[config.mk]
export PLATFORM = asap7
export DESIGN_NAME = id_ex_hazard_reg_flat
export DESIGN_NICKNAME = d
export VERILOG_FILES = /design/src/rtl/id_ex_hazard_reg_if.sv /design/src/rtl/id_ex_hazard_reg.sv /design/src/flat_wrapper.sv
export SDC_FILE = /design/constraint.sdc
export NUM_CORES = 1
export LEC_CHECK = 0
export BUFFER_PORTS_ARGS = -buffer_cell BUFx2_ASAP7_75t_R
export CAP_MARGIN = 20
export CORE_MARGIN = 1.2
export CORE_UTILIZATION = 35
export CORNER = WC
export CTS_CLUSTER_SIZE = 28
export DETAILED_ROUTE_END_ITERATION = 12
export GPL_ROUTABILITY_DRIVEN = 0
export RECOVER_POWER = 100
export REMOVE_ABC_BUFFERS = 1
export SLEW_MARGIN = 20
export SYNTH_ARGS = -nofsm -noshare
export SYNTH_HDL_FRONTEND = slang
export SYNTH_SLANG_ARGS = --single-unit
[constraint.sdc]
# times in ps, capacitances in fF
create_clock -name clk -period 770 [get_ports clk]
set_clock_uncertainty 10 [all_clocks]
set_input_delay 38.5 -clock clk [delete_from_list [all_inputs] [get_ports clk]]
set_output_delay 38.5 -clock clk [all_outputs]
set_load 0.5 [all_outputs]
[src/rtl/id_ex_hazard_reg_if.sv]
// Port bundle for the ID/EX register: decode-side fields, flush/hold controls and the
// registered EX-side copies that feed execute and the forwarding controller.
interface id_ex_hazard_reg_if #(
   parameter int XLEN  = 32,
   parameter int CNT_W = 16
);
   // id_valid_ip qualifies every id_* field. While if_id_stall_op is high the front end
   // must re-present the same instruction next cycle. ex_hold_ip freezes the EX copy.
   logic             id_valid_ip;
   logic [6:0]       id_instr_opcode_ip;
   logic [4:0]       id_rs1_ip;
   logic [4:0]       id_rs2_ip;
   logic [4:0]       id_rd_ip;
   logic [2:0]       id_wb_mux_ip;
   logic             id_mem_read_ip;
   logic [XLEN-1:0]  id_rs1_data_ip;
   logic [XLEN-1:0]  id_rs2_data_ip;
   logic [XLEN-1:0]  id_imm_ip;
   logic [XLEN-1:0]  id_pc_ip;
   logic             branch_flush_ip;
   logic             ex_hold_ip;
   logic             ex_valid_op;
   logic [6:0]       ex_instr_opcode_op;
   logic [4:0]       ex_rs1_op;
   logic [4:0]       ex_rs2_op;
   logic [4:0]       ex_rd_op;
   logic [2:0]       ex_wb_mux_op;
   logic             ex_mem_read_op;
   logic [XLEN-1:0]  ex_rs1_data_op;
   logic [XLEN-1:0]  ex_rs2_data_op;
   logic [XLEN-1:0]  ex_imm_op;
   logic [XLEN-1:0]  ex_pc_op;
   logic             if_id_stall_op;
   logic [CNT_W-1:0] load_use_cnt_op;

   modport master (
      output id_valid_ip, id_instr_opcode_ip, id_rs1_ip, id_rs2_ip, id_rd_ip, id_wb_mux_ip,
             id_mem_read_ip, id_rs1_data_ip, id_rs2_data_ip, id_imm_ip, id_pc_ip,
             branch_flush_ip, ex_hold_ip,
      input  ex_valid_op, ex_instr_opcode_op, ex_rs1_op, ex_rs2_op, ex_rd_op, ex_wb_mux_op,
             ex_mem_read_op, ex_rs1_data_op, ex_rs2_data_op, ex_imm_op, ex_pc_op,
             if_id_stall_op, load_use_cnt_op
   );

   modport slave (
      input  id_valid_ip, id_instr_opcode_ip, id_rs1_ip, id_rs2_ip, id_rd_ip, id_wb_mux_ip,
             id_mem_read_ip, id_rs1_data_ip, id_rs2_data_ip, id_imm_ip, id_pc_ip,
             branch_flush_ip, ex_hold_ip,
      output ex_valid_op, ex_instr_opcode_op, ex_rs1_op, ex_rs2_op, ex_rd_op, ex_wb_mux_op,
             ex_mem_read_op, ex_rs1_data_op, ex_rs2_data_op, ex_imm_op, ex_pc_op,
             if_id_stall_op, load_use_cnt_op
   );
endinterface

[src/rtl/id_ex_hazard_reg.sv]
// ID/EX pipeline register with built-in load-use detection: inserts one bubble and stalls
// the front end when a load result is needed by the very next instruction.
module id_ex_hazard_reg #(
   parameter int XLEN  = 32,
   parameter int CNT_W = 16
) (
   input logic               clk,
   input logic               reset,
   id_ex_hazard_reg_if.slave bus
);
   localparam logic [6:0] OPCODE_LOAD   = 7'h03;
   localparam logic [6:0] OPCODE_OPIMM  = 7'h13;
   localparam logic [6:0] OPCODE_STORE  = 7'h23;
   localparam logic [6:0] OPCODE_OP     = 7'h33;
   localparam logic [6:0] OPCODE_BRANCH = 7'h63;
   localparam logic [6:0] OPCODE_JALR   = 7'h67;
   localparam logic [2:0] NO_WRITEBACK  = 3'd0;

   logic             r_valid;
   logic [6:0]       r_opcode;
   logic [4:0]       r_rs1;
   logic [4:0]       r_rs2;
   logic [4:0]       r_rd;
   logic [2:0]       r_wb_mux;
   logic             r_mem_read;
   logic [XLEN-1:0]  r_rs1_data;
   logic [XLEN-1:0]  r_rs2_data;
   logic [XLEN-1:0]  r_imm;
   logic [XLEN-1:0]  r_pc;
   logic [CNT_W-1:0] r_cnt;

   logic w_rs1_used;
   logic w_rs2_used;
   logic w_load_use;
   logic w_load_bubble;
   logic w_capture;
   logic w_count;

   always_comb begin
      w_rs1_used = 1'b0;
      w_rs2_used = 1'b0;
      case (bus.id_instr_opcode_ip)
         OPCODE_OP, OPCODE_STORE, OPCODE_BRANCH: begin
            w_rs1_used = 1'b1;
            w_rs2_used = 1'b1;
         end
         OPCODE_OPIMM, OPCODE_LOAD, OPCODE_JALR: w_rs1_used = 1'b1;
         default: ;
      endcase
   end

   // Only real register fields count: an I-type immediate can alias the rs2 field.
   assign w_load_use = r_valid && r_mem_read && (r_rd != 5'd0) && bus.id_valid_ip &&
                       !bus.branch_flush_ip &&
                       ((w_rs1_used && (bus.id_rs1_ip == r_rd)) ||
                        (w_rs2_used && (bus.id_rs2_ip == r_rd)));

   assign w_load_bubble = bus.branch_flush_ip |
                          (~bus.ex_hold_ip & (w_load_use | ~bus.id_valid_ip));
   assign w_capture     = ~bus.branch_flush_ip & ~bus.ex_hold_ip & ~w_load_use & bus.id_valid_ip;
   assign w_count       = ~bus.ex_hold_ip & w_load_use & (r_cnt != '1);

   always_ff @(posedge clk or posedge reset) begin
      if (reset) begin
         r_valid    <= 1'b0;
         r_opcode   <= 7'h00;
         r_rs1      <= 5'd0;
         r_rs2      <= 5'd0;
         r_rd       <= 5'd0;
         r_wb_mux   <= NO_WRITEBACK;
         r_mem_read <= 1'b0;
         r_rs1_data <= '0;
         r_rs2_data <= '0;
         r_imm      <= '0;
         r_pc       <= '0;
         r_cnt      <= '0;
      end else begin
         if (w_load_bubble) begin
            r_valid    <= 1'b0;
            r_opcode   <= 7'h00;
            r_rs1      <= 5'd0;
            r_rs2      <= 5'd0;
            r_rd       <= 5'd0;
            r_wb_mux   <= NO_WRITEBACK;
            r_mem_read <= 1'b0;
            r_rs1_data <= '0;
            r_rs2_data <= '0;
            r_imm      <= '0;
            r_pc       <= '0;
         end else if (w_capture) begin
            r_valid    <= 1'b1;
            r_opcode   <= bus.id_instr_opcode_ip;
            r_rs1      <= bus.id_rs1_ip;
            r_rs2      <= bus.id_rs2_ip;
            r_rd       <= bus.id_rd_ip;
            r_wb_mux   <= bus.id_wb_mux_ip;
            r_mem_read <= bus.id_mem_read_ip;
            r_rs1_data <= bus.id_rs1_data_ip;
            r_rs2_data <= bus.id_rs2_data_ip;
            r_imm      <= bus.id_imm_ip;
            r_pc       <= bus.id_pc_ip;
         end
         if (w_count) r_cnt <= r_cnt + CNT_W'(1);
      end
   end

   assign bus.ex_valid_op        = r_valid;
   assign bus.ex_instr_opcode_op = r_opcode;
   assign bus.ex_rs1_op          = r_rs1;
   assign bus.ex_rs2_op          = r_rs2;
   assign bus.ex_rd_op           = r_rd;
   assign bus.ex_wb_mux_op       = r_wb_mux;
   assign bus.ex_mem_read_op     = r_mem_read;
   assign bus.ex_rs1_data_op     = r_rs1_data;
   assign bus.ex_rs2_data_op     = r_rs2_data;
   assign bus.ex_imm_op          = r_imm;
   assign bus.ex_pc_op           = r_pc;
   assign bus.if_id_stall_op     = bus.ex_hold_ip | w_load_use;
   assign bus.load_use_cnt_op    = r_cnt;
endmodule

[src/flat_wrapper.sv]
// flat-port wrapper written by rule: the top's interface ports become plain ports
module id_ex_hazard_reg_flat 
#(
   parameter int XLEN  = 32,
   parameter int CNT_W = 16
)
  (clk, reset, bus_id_valid_ip, bus_id_instr_opcode_ip, bus_id_rs1_ip, bus_id_rs2_ip, bus_id_rd_ip, bus_id_wb_mux_ip, bus_id_mem_read_ip, bus_id_rs1_data_ip, bus_id_rs2_data_ip, bus_id_imm_ip, bus_id_pc_ip, bus_branch_flush_ip, bus_ex_hold_ip, bus_ex_valid_op, bus_ex_instr_opcode_op, bus_ex_rs1_op, bus_ex_rs2_op, bus_ex_rd_op, bus_ex_wb_mux_op, bus_ex_mem_read_op, bus_ex_rs1_data_op, bus_ex_rs2_data_op, bus_ex_imm_op, bus_ex_pc_op, bus_if_id_stall_op, bus_load_use_cnt_op);
  id_ex_hazard_reg_if #(.XLEN(XLEN), .CNT_W(CNT_W)) bus_i ();
  input logic clk;
  input logic reset;
  input wire logic [$bits(bus_i.id_valid_ip)-1:0] bus_id_valid_ip;
  input wire logic [$bits(bus_i.id_instr_opcode_ip)-1:0] bus_id_instr_opcode_ip;
  input wire logic [$bits(bus_i.id_rs1_ip)-1:0] bus_id_rs1_ip;
  input wire logic [$bits(bus_i.id_rs2_ip)-1:0] bus_id_rs2_ip;
  input wire logic [$bits(bus_i.id_rd_ip)-1:0] bus_id_rd_ip;
  input wire logic [$bits(bus_i.id_wb_mux_ip)-1:0] bus_id_wb_mux_ip;
  input wire logic [$bits(bus_i.id_mem_read_ip)-1:0] bus_id_mem_read_ip;
  input wire logic [$bits(bus_i.id_rs1_data_ip)-1:0] bus_id_rs1_data_ip;
  input wire logic [$bits(bus_i.id_rs2_data_ip)-1:0] bus_id_rs2_data_ip;
  input wire logic [$bits(bus_i.id_imm_ip)-1:0] bus_id_imm_ip;
  input wire logic [$bits(bus_i.id_pc_ip)-1:0] bus_id_pc_ip;
  input wire logic [$bits(bus_i.branch_flush_ip)-1:0] bus_branch_flush_ip;
  input wire logic [$bits(bus_i.ex_hold_ip)-1:0] bus_ex_hold_ip;
  output wire logic [$bits(bus_i.ex_valid_op)-1:0] bus_ex_valid_op;
  output wire logic [$bits(bus_i.ex_instr_opcode_op)-1:0] bus_ex_instr_opcode_op;
  output wire logic [$bits(bus_i.ex_rs1_op)-1:0] bus_ex_rs1_op;
  output wire logic [$bits(bus_i.ex_rs2_op)-1:0] bus_ex_rs2_op;
  output wire logic [$bits(bus_i.ex_rd_op)-1:0] bus_ex_rd_op;
  output wire logic [$bits(bus_i.ex_wb_mux_op)-1:0] bus_ex_wb_mux_op;
  output wire logic [$bits(bus_i.ex_mem_read_op)-1:0] bus_ex_mem_read_op;
  output wire logic [$bits(bus_i.ex_rs1_data_op)-1:0] bus_ex_rs1_data_op;
  output wire logic [$bits(bus_i.ex_rs2_data_op)-1:0] bus_ex_rs2_data_op;
  output wire logic [$bits(bus_i.ex_imm_op)-1:0] bus_ex_imm_op;
  output wire logic [$bits(bus_i.ex_pc_op)-1:0] bus_ex_pc_op;
  output wire logic [$bits(bus_i.if_id_stall_op)-1:0] bus_if_id_stall_op;
  output wire logic [$bits(bus_i.load_use_cnt_op)-1:0] bus_load_use_cnt_op;
  assign bus_i.id_valid_ip = bus_id_valid_ip;
  assign bus_i.id_instr_opcode_ip = bus_id_instr_opcode_ip;
  assign bus_i.id_rs1_ip = bus_id_rs1_ip;
  assign bus_i.id_rs2_ip = bus_id_rs2_ip;
  assign bus_i.id_rd_ip = bus_id_rd_ip;
  assign bus_i.id_wb_mux_ip = bus_id_wb_mux_ip;
  assign bus_i.id_mem_read_ip = bus_id_mem_read_ip;
  assign bus_i.id_rs1_data_ip = bus_id_rs1_data_ip;
  assign bus_i.id_rs2_data_ip = bus_id_rs2_data_ip;
  assign bus_i.id_imm_ip = bus_id_imm_ip;
  assign bus_i.id_pc_ip = bus_id_pc_ip;
  assign bus_i.branch_flush_ip = bus_branch_flush_ip;
  assign bus_i.ex_hold_ip = bus_ex_hold_ip;
  assign bus_ex_valid_op = bus_i.ex_valid_op;
  assign bus_ex_instr_opcode_op = bus_i.ex_instr_opcode_op;
  assign bus_ex_rs1_op = bus_i.ex_rs1_op;
  assign bus_ex_rs2_op = bus_i.ex_rs2_op;
  assign bus_ex_rd_op = bus_i.ex_rd_op;
  assign bus_ex_wb_mux_op = bus_i.ex_wb_mux_op;
  assign bus_ex_mem_read_op = bus_i.ex_mem_read_op;
  assign bus_ex_rs1_data_op = bus_i.ex_rs1_data_op;
  assign bus_ex_rs2_data_op = bus_i.ex_rs2_data_op;
  assign bus_ex_imm_op = bus_i.ex_imm_op;
  assign bus_ex_pc_op = bus_i.ex_pc_op;
  assign bus_if_id_stall_op = bus_i.if_id_stall_op;
  assign bus_load_use_cnt_op = bus_i.load_use_cnt_op;
  id_ex_hazard_reg #(.XLEN(XLEN), .CNT_W(CNT_W)) u_core (.clk(clk), .reset(reset), .bus(bus_i));
endmodule
==> flow_metrics.env <==
export IMPL_worstMarginPinSlew_ps=402
export IMPL_max_stage_delay_ps=116
export IMPL_cts_setup_buffers=0
export IMPL_wl_per_cell_um=1.95
export IMPL_fp_dieArea_sq_um=430
export IMPL_end_kind="flop"
export IMPL_violations="slew limit"
export IMPL_whs_path_depth=5
export IMPL_fp_row_count=67
export IMPL_fin_hold_ws_ps=7.50
export IMPL_ys_ff_latch=171
export IMPL_cts_sinks=171
export IMPL_cts_root_buf="BUFx4"
export IMPL_r2r_end="u_core.bus.ex_rs2_data_op[25]$_DFFE_PP0P_"
export IMPL_crit_top_cell="BUFx2"
export IMPL_antennaDiodeCount=0
export IMPL_drive_gt1_share_pct=57.4
export IMPL_final_cells=1816
export IMPL_synth_area_sq_um=118
export IMPL_fin_crit_ps=678
export IMPL_synth_top_cell_area_share_pct=55.1
export IMPL_path_class="flop to flop"
export IMPL_setup_tns_ps=0
export IMPL_antenna_left=0
export IMPL_peakVddDrop_uv=1330
export IMPL_worstHoldStart="bus_id_wb_mux_ip[2]"
export IMPL_setup_viol_count_final=0
export IMPL_crit_path_start="u_core.bus.ex_rd_op[4]$_DFFE_PP0P_"
export IMPL_route_m3_wl_um=1700
export IMPL_fp_dieH_um=20.7
export IMPL_drt_iter0_markers=305
export IMPL_r2r_slack_ps=92
export IMPL_hold_path_endpoint="u_core.bus.ex_wb_mux_op[2]$_DFFE_PP0P_"
export IMPL_ys_seq_area_share_pct=55.1
export IMPL_grt_pass1_wl_um=4920
export IMPL_path_delay_family="compound AO/OA/AOI/OAI gates"
export IMPL_worst_slew_margin_rel_pct=-25.7
export IMPL_cap_violations=0
export IMPL_fin_util_pct=55.4
export IMPL_ios=331
export IMPL_fmax_mhz=1470
export IMPL_r2r_start="u_core.bus.ex_rd_op[4]$_DFFE_PP0P_"
export IMPL_cts_max_level=4
export IMPL_cts_max_path_buffers=2
export IMPL_fin_crit_sh_pct=88.1
export IMPL_cts_inserted_buffers=17
export IMPL_io_buffer_count=330
export IMPL_fillers=1518
export IMPL_worst_slack_ps=91.9
export IMPL_slew_viol_final=107
export IMPL_finish_net_count=1829
export IMPL_die_width_um=20.7
export IMPL_startpoint_type="flop"
export IMPL_clkTransAtPathRegs_ps=28
export IMPL_seq_area_sq_um=64.8
export IMPL_start_util_pct=35.6
export IMPL_drt_total_wl_um=3540
export IMPL_grt_usage_pct=8.89
export IMPL_multiInputGateArea_sq_um=27.4
export IMPL_insertion_delay_ps=127
export IMPL_grt_ovfl_total=0
export IMPL_synthTopCellsByArea="DFFASRHQNx1 55%, AO32x1 15%, BUFx2 8.6%"
export IMPL_via_per_inst=6.19
export IMPL_grt_max_degree=90
export IMPL_rsz0062_at_grt="false"
export IMPL_reg2reg_depth=8
export IMPL_p_leak_nw=2070
export IMPL_cp_required_ps=877
export IMPL_drc=0
export IMPL_yosys_warnings=1
export IMPL_dp_hpwl_um=2110
export IMPL_worstPathArrival_ps=785
export IMPL_powerDensity_nw_per_um2=2210
export IMPL_hp_class="input pin to flop"
export IMPL_grt_pass1_vias=9274
export IMPL_dp_slack_ps=182
export IMPL_cts_tree="built"
export IMPL_wl_m2_um=1140
export IMPL_cts_resized_gates=0
export IMPL_outcome="finished, violations left"
export IMPL_cp_cell_sequence="XOR2x1 -> AND4x1 -> AND5x1 -> NOR2x1 -> OA211x2 -> BUFx2 -> AO32x1 -> BUFx2"
export IMPL_syn2layout_area_growth_pct=55.7
export IMPL_dr_wl_m4_um=480
export IMPL_crit_fanout=56
export IMPL_cp_depth=8
export IMPL_firstDrtPassIters=4
export IMPL_hold_viol=0
export IMPL_netlist_instances=792
export IMPL_synth_area_leader_cell="DFFASRHQNx1"
export IMPL_crit_buf_inv=2
export IMPL_synth_cell_types=29
export IMPL_syn_area_per_cell_sq_um=0.148
export IMPL_dp_cells=1226
export IMPL_slowest_stage="BUFx2"
export IMPL_core_area_sq_um=330
export IMPL_vias=11200
[worst register-to-register path, stage delays in order, from the launching register on]
cell and delay [ps]:
DFFASRHQNx1 113, XOR2x1 44, AND4x1 48, AND5x1 64, NOR2x1 23, OA211x2 90, BUFx2 119, AO32x1 125
BUFx2 32
[layer usage]
metal	part of all wire [%]	GRT usage (%)
M2	32	19.2
M3	48	16.2
M4	14	5.00
M5	6.2	3.81
M6	0	0
M7	0	0
[state kept, by name, indices dropped and copies added (netlist names)]
name	flops
u_core.bus.ex_rs1_data_op	32
u_core.bus.ex_pc_op	32
u_core.bus.ex_imm_op	32
u_core.bus.ex_instr_opcode_op	7
u_core.bus.ex_rs2_data_op	32
u_core.bus.ex_wb_mux_op	3
u_core.bus.ex_valid_op	1
u_core.bus.ex_rs2_op	5
u_core.bus.ex_mem_read_op	1
u_core.bus.ex_rd_op	5
u_core.bus.load_use_cnt_op	16
u_core.bus.ex_rs1_op	5
[cell usage after synthesis]
cell type    instances
INVx1              178
DFFASRHQNx1        171
AO32x1             154
BUFx2              138
BUFx3               62
OR3x1               12
XNOR2x2             12
OR4x1                9
BUFx12f              7
OR4x2                5
XOR2x2               5
OAI21x1              4
OR2x2                4
XOR2x1               4
AO21x1               3
NAND2x1              3
NOR2x1               3
OR5x2                3
AND2x2               2
AND4x1               2
AND5x1               2
OA211x2              2
AND2x4               1
AND3x1               1
BUFx6f               1
NOR3x1               1
OA21x2               1
OA22x2               1
TIEHIx1              1
[power by group]
part           internal, mW  leakage, nW  switching [mW]
clock                0.0985          106          0.0815
combinational        0.0484         1630          0.0382
sequential            0.134          330         0.00249
total                 0.281         2070           0.122
[layout make-up]
class	count	share of cell area (%)
tie	171	4.09
clock inverter	9	0.605
tap	134	2.13
multi-input combinational	234	15.0
sequential	171	35.4
timing repair buffer	897	36.1
clock buffer	22	2.40
inverter	178	4.30
[how the worst max path moves through the flow]
stage,to
6_report,u_core.bus.ex_rs2_data_op[25]$_DFFE_PP0P_
2_1_floorplan,u_core.bus.ex_imm_op[23]$_DFFE_PP0P_
5_1_grt,u_core.bus.ex_imm_op[23]$_DFFE_PP0P_
3_3_place_gp,u_core.bus.ex_rs1_data_op[21]$_DFFE_PP0P_
3_5_place_dp,u_core.bus.ex_rs1_data_op[13]$_DFFE_PP0P_
4_1_cts,u_core.bus.ex_imm_op[6]$_DFFE_PP0P_
[cell families (layout without fill, tap and decap cells)]
kind of cell	count (synthesis)	in the layout	synth area share, %
AO/OA/AOI/OAI	165	165	16.3
other	1	171	0.0372
flip-flops	171	171	55.1
AND/OR/NAND/NOR	48	48	4.11
buffers and inverters	386	1106	21.5
XOR/XNOR	21	21	2.91
[placed cells by master, fill, tap and decap left out, drive strengths merged]
| cell | n |
|---|---|
| XOR2 | 9 |
| AO21 | 3 |
| BUF | 919 |
| TIEHI | 171 |
| AO32 | 154 |
| OR2 | 4 |
| CKINVDC | 1 |
| OR3 | 12 |
| AND4 | 2 |
| NOR2 | 3 |
| NAND2 | 3 |
| OA21 | 1 |
| OR4 | 14 |
| DFFASRHQN | 171 |
| NOR3 | 1 |
| AND2 | 3 |
| XNOR2 | 12 |
| AND3 | 1 |
| INV | 186 |
| OAI21 | 4 |
| OA211 | 2 |
| OA22 | 1 |
| AND5 | 2 |
| OR5 | 3 |
[metrics by stage]
stage / cell area (sq um) / total power [mW]
after detailed placement: 136 / 0.191
after global routing: 183 / 0.419
after floorplan: 108 / 0.164
after CTS: 160 / 0.386
final: 183 / 0.405
after global placement: 136 / 0.190
[timing repair]
item	CTS	global route
setup endpoints to repair	0	0
hold buffers	252	303
hold endpoints to repair	220	168
Note: power is estimated with default switching activity, not from simulation.
